**src/rtl/udp_tx_sched.sv**
```systemverilog
// Two-client round-robin scheduler that hands a shared UDP TX buffer to the engine and muxes reads.
// Define UDP_TX_SCHED_TIMEOUT_EN to build the transfer timeout (err0/err1); otherwise err is tied 0.
module udp_tx_sched #(
  parameter int unsigned AWIDTH      = 6,
  parameter int unsigned TIMEOUT_CYC = 250000000
) (
  input  logic              clk,
  input  logic              rst_n,
  input  logic              req0,
  input  logic              req1,
  output logic              ack0,
  output logic              ack1,
  output logic              err0,
  output logic              err1,
  output logic              busy,
  output logic              sel,
  input  logic              txbuf_cpu_grant,
  output logic              txbuf_cpu_rel,
  input  logic [AWIDTH-1:0] txbuf_addr,
  input  logic              txbuf_ce,
  output logic [31:0]       txbuf_rdata,
  output logic [AWIDTH-1:0] cli0_addr,
  output logic [AWIDTH-1:0] cli1_addr,
  output logic              cli0_ce,
  output logic              cli1_ce,
  input  logic [31:0]       cli0_rdata,
  input  logic [31:0]       cli1_rdata
);

  typedef enum logic [1:0] {StIdle, StRel, StXmit, StDone} state_e;

  state_e     state_q, state_d;
  logic       sel_q, sel_d;
  logic       busy_q, busy_d;
  logic       rel_q, rel_d;
  logic       seen_low_q, seen_low_d;
  logic       last_q, last_d;
  logic [1:0] ack_q, ack_d;
  logic       winner;

`ifdef UDP_TX_SCHED_TIMEOUT_EN
  localparam int unsigned CntW = $clog2(TIMEOUT_CYC + 1);
  logic [CntW-1:0] cnt_q, cnt_d;
  logic [1:0]      err_q, err_d;
`else
  logic unused_timeout;
  assign unused_timeout = ^TIMEOUT_CYC;
`endif

  // On a tie the client not served last wins.
  assign winner = req1 & (~req0 | ~last_q);

  always_comb begin
    state_d    = state_q;
    sel_d      = sel_q;
    busy_d     = busy_q;
    rel_d      = 1'b0;
    seen_low_d = seen_low_q;
    last_d     = last_q;
    ack_d      = 2'b00;
`ifdef UDP_TX_SCHED_TIMEOUT_EN
    cnt_d      = cnt_q;
    err_d      = 2'b00;
`endif
    unique case (state_q)
      StIdle: begin
        if (txbuf_cpu_grant && (req0 || req1)) begin
          state_d = StRel;
          sel_d   = winner;
          busy_d  = 1'b1;
          rel_d   = 1'b1;
        end
      end
      StRel: begin
        state_d = StXmit;
`ifdef UDP_TX_SCHED_TIMEOUT_EN
        cnt_d   = '0;
`endif
      end
      StXmit: begin
        if (!txbuf_cpu_grant) seen_low_d = 1'b1;
`ifdef UDP_TX_SCHED_TIMEOUT_EN
        cnt_d = cnt_q + 1'b1;
`endif
        // Completion needs a full grant round trip: low first, then high again.
        if (txbuf_cpu_grant && seen_low_q) begin
          state_d = StDone;
          ack_d   = sel_q ? 2'b10 : 2'b01;
        end
`ifdef UDP_TX_SCHED_TIMEOUT_EN
        else if (cnt_d == CntW'(TIMEOUT_CYC - 1)) begin
          state_d = StDone;
          ack_d   = sel_q ? 2'b10 : 2'b01;
          err_d   = sel_q ? 2'b10 : 2'b01;
        end
`endif
      end
      StDone: begin
        state_d    = StIdle;
        busy_d     = 1'b0;
        last_d     = sel_q;
        seen_low_d = 1'b0;
      end
      default: state_d = StIdle;
    endcase
  end

  always_ff @(posedge clk or negedge rst_n) begin
    if (!rst_n) begin
      state_q    <= StIdle;
      sel_q      <= 1'b0;
      busy_q     <= 1'b0;
      rel_q      <= 1'b0;
      seen_low_q <= 1'b0;
      last_q     <= 1'b1;
      ack_q      <= 2'b00;
`ifdef UDP_TX_SCHED_TIMEOUT_EN
      cnt_q      <= '0;
      err_q      <= 2'b00;
`endif
    end else begin
      state_q    <= state_d;
      sel_q      <= sel_d;
      busy_q     <= busy_d;
      rel_q      <= rel_d;
      seen_low_q <= seen_low_d;
      last_q     <= last_d;
      ack_q      <= ack_d;
`ifdef UDP_TX_SCHED_TIMEOUT_EN
      cnt_q      <= cnt_d;
      err_q      <= err_d;
`endif
    end
  end

  assign ack0          = ack_q[0];
  assign ack1          = ack_q[1];
`ifdef UDP_TX_SCHED_TIMEOUT_EN
  assign err0          = err_q[0];
  assign err1          = err_q[1];
`else
  assign err0          = 1'b0;
  assign err1          = 1'b0;
`endif
  assign busy          = busy_q;
  assign sel           = sel_q;
  assign txbuf_cpu_rel = rel_q;

  assign cli0_addr   = txbuf_addr;
  assign cli1_addr   = txbuf_addr;
  assign cli0_ce     = txbuf_ce & busy_q & ~sel_q;
  assign cli1_ce     = txbuf_ce & busy_q & sel_q;
  assign txbuf_rdata = !busy_q ? 32'h0 : (sel_q ? cli1_rdata : cli0_rdata);

endmodule

```
**config.mk**
```make
export PLATFORM = asap7
export DESIGN_NAME = udp_tx_sched
export DESIGN_NICKNAME = d
export VERILOG_FILES = /design/src/rtl/udp_tx_sched.sv
export SDC_FILE = /design/constraint.sdc
export NUM_CORES = 1
export LEC_CHECK = 0
export BUFFER_PORTS_ARGS = -buffer_cell BUFx2_ASAP7_75t_R
export CORE_AREA = 1 1 9 9.2
export CORNER = TC
export DETAILED_ROUTE_END_ITERATION = 16
export DIE_AREA = 0 0 10 10.2
export HOLD_SLACK_MARGIN = 2.0
export PLACE_DENSITY = 0.67
export SKIP_CTS_REPAIR_TIMING = 1
export SYNTH_ARGS = -nofsm -noshare
export SYNTH_HDL_FRONTEND = slang
export SYNTH_SLANG_ARGS = --single-unit
```
**constraint.sdc**
```tcl
# times in ps, capacitances in fF
create_clock -name clk -period 223 [get_ports clk]
set_clock_uncertainty 10 [all_clocks]
set_input_delay 22.3 -clock clk [delete_from_list [all_inputs] [get_ports clk]]
set_output_delay 22.3 -clock clk [all_outputs]
set_load 2 [all_outputs]
```
==> results of run 1 <==
cell usage after synthesis:
cell type | number | area (um2)
AND2x2 | 30 | 2.624
AND2x4 | 34 | 4.957
AND3x1 | 2 | 0.1750
AND3x2 | 1 | 0.1021
AO21x1 | 33 | 2.887
AOI21x1 | 1 | 0.1166
BUFx12f | 1 | 0.2624
BUFx2 | 16 | 1.166
BUFx3 | 3 | 0.2624
BUFx6f | 4 | 0.5832
DFFASRHQNx1 | 9 | 3.412
INVx1 | 6 | 0.2624
INVx4 | 1 | 0.08748
NAND2x1 | 3 | 0.2624
NOR2x1 | 4 | 0.3499
OA211x2 | 1 | 0.1166
OA21x2 | 2 | 0.2041
OAI21x1 | 2 | 0.2333
OR3x1 | 1 | 0.08748
TIEHIx1 | 1 | 0.04374
TIELOx1 | 1 | 0.04374
XOR2x2 | 1 | 0.1604
cells in the final DEF, fill, tap and decap left out, types with 4 or more instances in the layout:
master and n:
AND2x4 34, TIEHIx1 9, INVx1 5, NOR2x1 4
DFFASRHQNx1 9, BUFx3 10, AND2x2 30, BUFx6f 11
BUFx2 102, AO21x1 33
flip-flops by register name, summed over array words and instances, names as in the netlist:
signal,flops
ack_q,2
state_q,2
busy,1
last_q,1
seen_low_q,1
sel,1
txbuf_cpu_rel,1
critical path: stages (launching register included):
cell	delay (ps)
DFFASRHQNx1	66
BUFx6f	28
BUFx6f	22
AND2x2	21
AO21x1	23
AND2x4	18
BUFx2	21
logic make-up (layout without fill, tap and decap cells):
logic type / Yosys count / count (layout) / share of synthesized area, %
simple gates: 75 / 75 / 46.51
flops: 9 / 9 / 18.54
compound gates: 39 / 39 / 19.33
xor+xnor: 1 / 1 / 0.8716
other cells: 2 / 11 / 0.4754
buf+inv: 31 / 135 / 14.26
how the worst max path moves through the flow:
stage          start         endpoint  depth (start not counted)
3_3_place_gp     sel   txbuf_rdata[6]                          5
6_report         sel  txbuf_rdata[15]                          6
5_1_grt          sel  txbuf_rdata[24]                          6
2_1_floorplan    sel  txbuf_rdata[10]                          5
3_5_place_dp     sel   txbuf_rdata[4]                          5
4_1_cts          sel   txbuf_rdata[4]                          5
per-layer routing:
| metal | up-vias | wire, um |
|---|---|---|
| M3 | 137 | 192 |
| M7 | - | 0 |
| M1 | 696 | - |
| M6 | 0 | 0 |
| M4 | 67 | 67 |
| M2 | 823 | 181 |
| M5 | 3 | 53 |
cell type report:
cell class / count / area (um2) / area share, %
multi-input combinational: 115 / 12.28 / 42.23
clock buffer: 4 / 0.2916 / 1.003
inverter: 7 / 0.3645 / 1.254
timing repair buffer: 124 / 10.50 / 36.11
tie: 11 / 0.4811 / 1.655
sequential: 9 / 3.412 / 11.74
tap: 60 / 1.750 / 6.018
report_power, final:
part	internal (mW)	leakage (nW)	switching, mW
registers	0.0738	1.53	0.0190
clock network	0.0181	0.273	0.0170
logic	0.437	24.8	0.293
==> run metrics, run 1 <==
Wirelength per Cell=1.500 um; reg2reg end=sel; Worst R2R Path Depth=3; Tot GR Track Use=5.425%; Post-Syn Area per Cell=0.1172 um2; worst vdd ir=5.186 mV; class of the worst hold path=in -> reg; critical path fanouts, max=11; hold slack=3.115 ps; failing checks=setup timing; M3 usage=9.397%; Slew HR=82.05%; die area=102.0 um2; DP Cell Count=317; Critical Path AT=240 ps; Die Height=10.20 um; DRT iter0 DRCs=37; Area Growth Syn to Fin=58.00%; final hold violation count=0; final setup fails=35; Max Fclk=3678 MHz; Critical Path Start Type=flip-flop; Tmin final=271.9 ps; Mapped Area=18.40 um2; Critical Path RT=191 ps; drt drc=0; # rows=30; setup TNS=-1504 ps; non-filler cells, final=330; fin crit share=121.9%; Distinct cells, synth=22; FF-to-FF Start=state_q[1]; Syn Inst Count=157; io pins=129; M4 usage=2.604%; DRT Pass-1 Iters=3; first-pass GRT wire length=714 um; IO buf count=108; # H-tree levels=1; hold endpoint=txbuf_cpu_rel; WL final=495 um; # diodes=0; Num Clock Sinks=9; FILL cells=354; Util after Layout=45.22%; clock latency on the worst-skew pair=39 ps; via/cell ratio=5.230; CTS buffer count=3; RSZ-0062 raised after global routing=true; clk buf depth=2; status=finished, violations left; CP Class=reg -> out; die width=10 um; share of post-route cells with drive strength above 1=73.70%; dpl ws=-13.19 ps; leakage power=26.64 nW; R2R Setup Slk=29 ps; M2 Track Usage GR=11.20%; synth warn=1; register area share after synthesis=18.54%; clk slew on worst S/H paths=19 ps; CTS tree=done; PnR worst setup slack=-48.85 ps; slew of the pin with the lowest slew margin=57.42 ps; critical path endpoint category=output pin; placed inst area=26.99 um2; Slew Viols, Final=0; PnR Total Power=857.7 uW; Routed Antenna Nets=0; Power Density=29500 nW/um2; GPL Wtd Cong=0.5220; number of max-cap violations=0; Final #Nets=347; post-layout instance area=29.07 um2; grt ovf=0; root buffer cell=BUFx2; pin count of the biggest net entering global routing=25; vias in the first global route=1697; GR peak layer=M2; number of cells on the worst hold path=3; DP HPWL=410.3 um; critical hold path startpoint=req0; Core Area=64.30 um2; Yosys reg bits=9; vias=1726; Initial Util=28.62%
(Power assumes the default switching activity.)
==> run 2, diff against run 1 <==
--- a/config.mk
+++ b/config.mk
@@ -11,7 +11,6 @@
 export DETAILED_ROUTE_END_ITERATION = 16
 export DIE_AREA = 0 0 10 10.2
 export HOLD_SLACK_MARGIN = 2.0
-export PLACE_DENSITY = 0.67
 export SKIP_CTS_REPAIR_TIMING = 1
 export SYNTH_ARGS = -nofsm -noshare
 export SYNTH_HDL_FRONTEND = slang
==> run 2 against run 1 <==
  * The run still ends with setup timing unresolved
  * Non-clock buffer count fell by 7
  * Utilization fell by 2.3 points
  * Hold slack got worse by 1.6 ps
==> run metrics, run 2 (synthesized netlist as in run 1, its figures left out) <==
Power Density=28150 nW/um2 (-4.6%); Critical Path RT=191 ps (about the same); CP Class=reg -> out; Initial Util=28.62% (unchanged); Area Growth Syn to Fin=50.00%; CTS buffer count=3 (unchanged); dpl ws=-2.732 ps (+10.46 ps); number of max-cap violations=0 (unchanged); Die Height=10.20 um (unchanged); most frequent CP cell=AND2x4; Util after Layout=42.93% (-2.3 points); clk buf depth=2 (unchanged); hold endpoint=txbuf_cpu_rel; combinational share of power=83.7% (-1.4 points); Tmin final=265.7 ps (-6.124 ps); Tot GR Track Use=5.304% (-0.12 points); drt drc=0 (unchanged); class of the worst hold path=in -> reg; Clk network pwr share=4.3% (+0.2 points); IO buf count=108 (unchanged); clk slew on worst S/H paths=17 ps (about the same); status=finished, violations left; # diodes=0 (unchanged); crit-path cells=BUFx3 > AND2x4 > AO21x1 > AND2x4 > BUFx2; Final #Nets=341 (-1.7%); die width=10 um (unchanged); DRT Pass-1 Iters=2 (-1); grt ovf=0 (unchanged); share of post-route cells with drive strength above 1=73.11% (-0.60 points); Pint=462.3 uW (-13%); critical path endpoint category=output pin; setup TNS=-1334 ps (+169.7 ps); CP top delay family=flip-flops; vias=1701 (-1.4%); PnR Total Power=777.0 uW (-9.4%); leading cell type in the layout, fill and taps excluded=BUFx2; critical path fanouts, max=9 (-2); Core Area=64.30 um2 (unchanged); leakage power=24.14 nW (-9.4%); WL final=486 um (-1.8%); R2R Setup Slk=30 ps (about the same); pin count of the biggest net entering global routing=37 (+48%); final setup fails=35 (unchanged); DP HPWL=400.8 um (-2.3%); Psw=314.7 uW (-4.2%); RSZ-0062 raised after global routing=true; first-pass GRT wire length=709 um (-0.70%); Slowest Stage Delay on Critical Path=69 ps (+3 ps); Switching Share=40.49% (+2.2 points); fin crit share=119.2% (-2.7 points); Top Registers=ack_q (2), state_q (2); FF-to-FF Start=state_q[0]; DRT iter0 DRCs=24 (-35%); root buffer cell=BUFx2; crit path from=sel; Num Clock Sinks=9 (unchanged); Routed Antenna Nets=0 (unchanged); GPL Wtd Cong=0.5016 (-3.9%); Critical Path AT=233 ps (-6 ps); io pins=129 (unchanged); via/cell ratio=5.250 (+0.38%); clock latency on the worst-skew pair=38 ps (about the same); number of cells on the worst hold path=3 (unchanged); Slew Viols, Final=0 (unchanged); PnR worst setup slack=-42.73 ps (+6.124 ps); failing checks=setup timing; die area=102.0 um2 (unchanged); Reg power frac=12.0% (+1.2 points); Worst R2R Path Depth=3 (unchanged); worst vdd ir=5.429 mV (+4.7%); Critical Path Start Type=flip-flop; most frequent cells in the layout=BUFx2, AND2x4, AO21x1; Max Fclk=3763 MHz (+2.3%); Buf/Inv on CP=2 (-1); critical hold path startpoint=req1; final hold violation count=0 (unchanged); # rows=30 (unchanged); Slew HR=81.38% (-0.67 points); vias in the first global route=1603 (-5.5%); slowest CP cell=DFFASRHQNx1; Wirelength per Cell=1.500 um (unchanged); # H-tree levels=1 (unchanged); slew of the pin with the lowest slew margin=59.58 ps (+2.152 ps); reg2reg end=sel; CTS tree=done
-- run 2: stage by stage --
step	hold slack [ps]	instances	instance area [um2]
after floorplan	-14.37	166	18.79
final	1.484	324	27.60
after CTS	-30.27	319	27.05
after global placement	14.56	315	26.75
after detailed placement	14.54	315	26.75
after global routing	2.891	324	27.60
-- run 2: layout make-up --
cell class | instances | area (um2)
clock buffers | 4 | 0.2916
tie cells | 11 | 0.4811
repair inverters | 1 | 0.08748
inverters | 7 | 0.4228
fillers | 368 | 36.70
flip-flops and latches | 9 | 3.412
multi-input cells | 115 | 12.28
repair buffers | 117 | 8.879
well taps | 60 | 1.750
-- run 2: power by group through the flow --
stage          Sequential (mW)  Combinational [mW]  Clock [mW]
2_1_floorplan           0.0904               0.520           0
3_3_place_gp            0.0941               0.636           0
3_5_place_dp            0.0945               0.638           0
4_1_cts                 0.0933               0.638      0.0344
5_1_grt                 0.0947               0.681      0.0354
6_report                0.0931               0.650      0.0337
-- run 2: worst min-delay path: cells and delay by family --
kind,cells,cell delay (ps)
compound gates,1,17
buf+inv,2,24
-- run 2: worst max-delay path by stage --
stage               cells past startpoint         endpoint
floorplan                               5  txbuf_rdata[10]
global placement                        5   txbuf_rdata[6]
detailed placement                      5   txbuf_rdata[6]
CTS                                     5   txbuf_rdata[6]
global route                            5   txbuf_rdata[6]
finish                                  5  txbuf_rdata[29]
-- run 2: metal layers --
metal  vias up  wire, um  track usage [%]
M6           0         0                0
M1         684         -                -
M2         821       192            11.79
M7           -         0                0
M5           0        46            2.571
M4          69        62            2.364
M3         127       184            9.365
==> run 3, diff against run 2 <==
==> constraint.sdc (replaced) <==
# times in ps, capacitances in fF
create_clock -name clk -period 223 [get_ports clk]
set_clock_uncertainty 10 [all_clocks]
set_input_delay 22.3 -clock clk [delete_from_list [all_inputs] [get_ports clk]]
set_output_delay 22.3 -clock clk [all_outputs]
set_load 10 [all_outputs]
==> run 3 against run 2 <==
  * The flow still finishes with violations (setup timing)
  * Wire length is 3.3% higher
  * Utilization is 2.3 points higher
  * Global-route usage is 0.076 points higher
==> run metrics, run 3 (synthesized netlist as in run 1, its figures left out) <==
leakage power=27.08 nW (+12%); io pins=129 (unchanged); DRT iter0 DRCs=30 (+25%); Wirelength per Cell=1.540 um (+2.7%); clk buf depth=2 (unchanged); post-layout instance area=29.10 um2 (+5.4%); CTS tree=done; Final #Nets=343 (+0.59%); first-pass GRT wire length=719 um (+1.4%); number of max-cap violations=0 (unchanged); FILL cells=345 (-6.3%); Switching Share=54.17% (+14 points); PnR worst setup slack=-57.84 ps (-15.12 ps); Reg power frac=8.0% (-4.0 points); clock latency on the worst-skew pair=38 ps (about the same); # diodes=0 (unchanged); class of the worst hold path=in -> reg; combinational share of power=89.1% (+5.4 points); die area=102.0 um2 (unchanged); critical path endpoint category=output pin; final hold violation count=0 (unchanged); Tmin final=280.8 ps (+15.12 ps); Max Fclk=3561 MHz (-5.4%); DRT Pass-1 Iters=2 (unchanged); vias in the first global route=1624 (+1.3%); # H-tree levels=1 (unchanged); Area Growth Syn to Fin=58.16%; share of post-route cells with drive strength above 1=73.31% (+0.20 points); status=finished, violations left; Critical Path RT=191 ps (about the same); # rows=30 (unchanged); Critical Path Start Type=flip-flop; Power Density=39790 nW/um2 (+41%); worst vdd ir=6.634 mV (+22%); WL final=502 um (+3.3%); Clk network pwr share=2.9% (-1.4 points); Util after Layout=45.26% (+2.3 points); RSZ-0062 raised after global routing=true; Pint=530.6 uW (+15%); Routed Antenna Nets=0 (unchanged); Top Registers=ack_q (2), state_q (2); CTS buffer count=3 (unchanged); final setup fails=36 (+2.9%); fin crit share=125.9% (+6.8 points); grt ovf=0 (unchanged); root buffer cell=BUFx2; failing checks=setup timing; Critical Path AT=249 ps (+15 ps); Num Clock Sinks=9 (unchanged); CP Class=reg -> out; drt drc=0 (unchanged); leading cell type in the layout, fill and taps excluded=BUFx2; Slew HR=81.89% (+0.50 points); Slew Viols, Final=0 (unchanged); setup TNS=-1636 ps (-301.6 ps); most frequent cells in the layout=BUFx2, AND2x4, AO21x1; critical path fanouts, max=9 (unchanged); slew of the pin with the lowest slew margin=57.96 ps (-1.616 ps); IO buf count=108 (unchanged); GPL Wtd Cong=0.5027 (+0.22%); Psw=627.2 uW (+99%); Core Area=64.30 um2 (unchanged); dpl ws=-19.45 ps (-16.72 ps); clk slew on worst S/H paths=17 ps (about the same); Die Height=10.20 um (unchanged); die width=10 um (unchanged); DP HPWL=397.7 um (-0.77%); Tot GR Track Use=5.381% (+0.076 points); placed inst area=26.93 um2 (+0.65%); via/cell ratio=5.255 (about the same); pin count of the biggest net entering global routing=36 (-2.7%); Initial Util=28.62% (unchanged); vias=1713 (+0.71%)
## run 3: through the flow
stage	hold WS, ps	power (mW)	cells
2_1_floorplan	-14.37	0.9236	166
3_3_place_gp	14.49	1.039	317
3_5_place_dp	13.89	1.042	317
4_1_cts	-29.94	1.075	321
5_1_grt	2.353	1.195	326
6_report	1.702	1.158	326
## run 3: final cells by class
type / instances / area, um2 / share of cell area (%)
clock buffers: 4 / 0.2916 / 1.002
multi-input cells: 115 / 12.28 / 42.18
tie cells: 11 / 0.4811 / 1.653
inverters: 7 / 0.4228 / 1.453
flip-flops and latches: 9 / 3.412 / 11.72
repair inverters: 1 / 0.08748 / 0.3006
well taps: 60 / 1.750 / 6.012
repair buffers: 119 / 10.38 / 35.67
## run 3: power by group through the flow
stage | clock, mW | sequential, mW | combinational (mW)
floorplan | 0 | 0.0904 | 0.833
global route | 0.0358 | 0.0943 | 1.06
finish | 0.0336 | 0.0927 | 1.03
detailed placement | 0 | 0.0936 | 0.948
global placement | 0 | 0.0935 | 0.945
CTS | 0.0340 | 0.0924 | 0.949
## run 3: worst max-delay path: stages (launching register included)
cell         delay [ps]
DFFASRHQNx1          69
BUFx3                38
AND2x4               26
AO21x1               23
AND2x4               19
BUFx2                34
## run 3: layer usage
metal,global-route usage [%],vias up,wire length (um)
M7,0,-,0
M6,0,0,0
M5,2.956,0,43
M4,2.284,71,65
M3,9.239,139,205
M2,12.05,815,187
M1,-,688,-
## run 3: final timing paths
path / from / endpoint / slack [ps] / cells after the start
max in group asynchronous: rst_n / last_q / 153 / 4
hold reg to reg: last_q / last_q / 61 / 2
min in group asynchronous: rst_n / seen_low_q / 18 / 4
setup / recovery: sel / txbuf_rdata[26] / -58 / 5
setup reg to reg: sel / sel / 29 / 4
hold / removal: req1 / txbuf_cpu_rel / 2 / 3
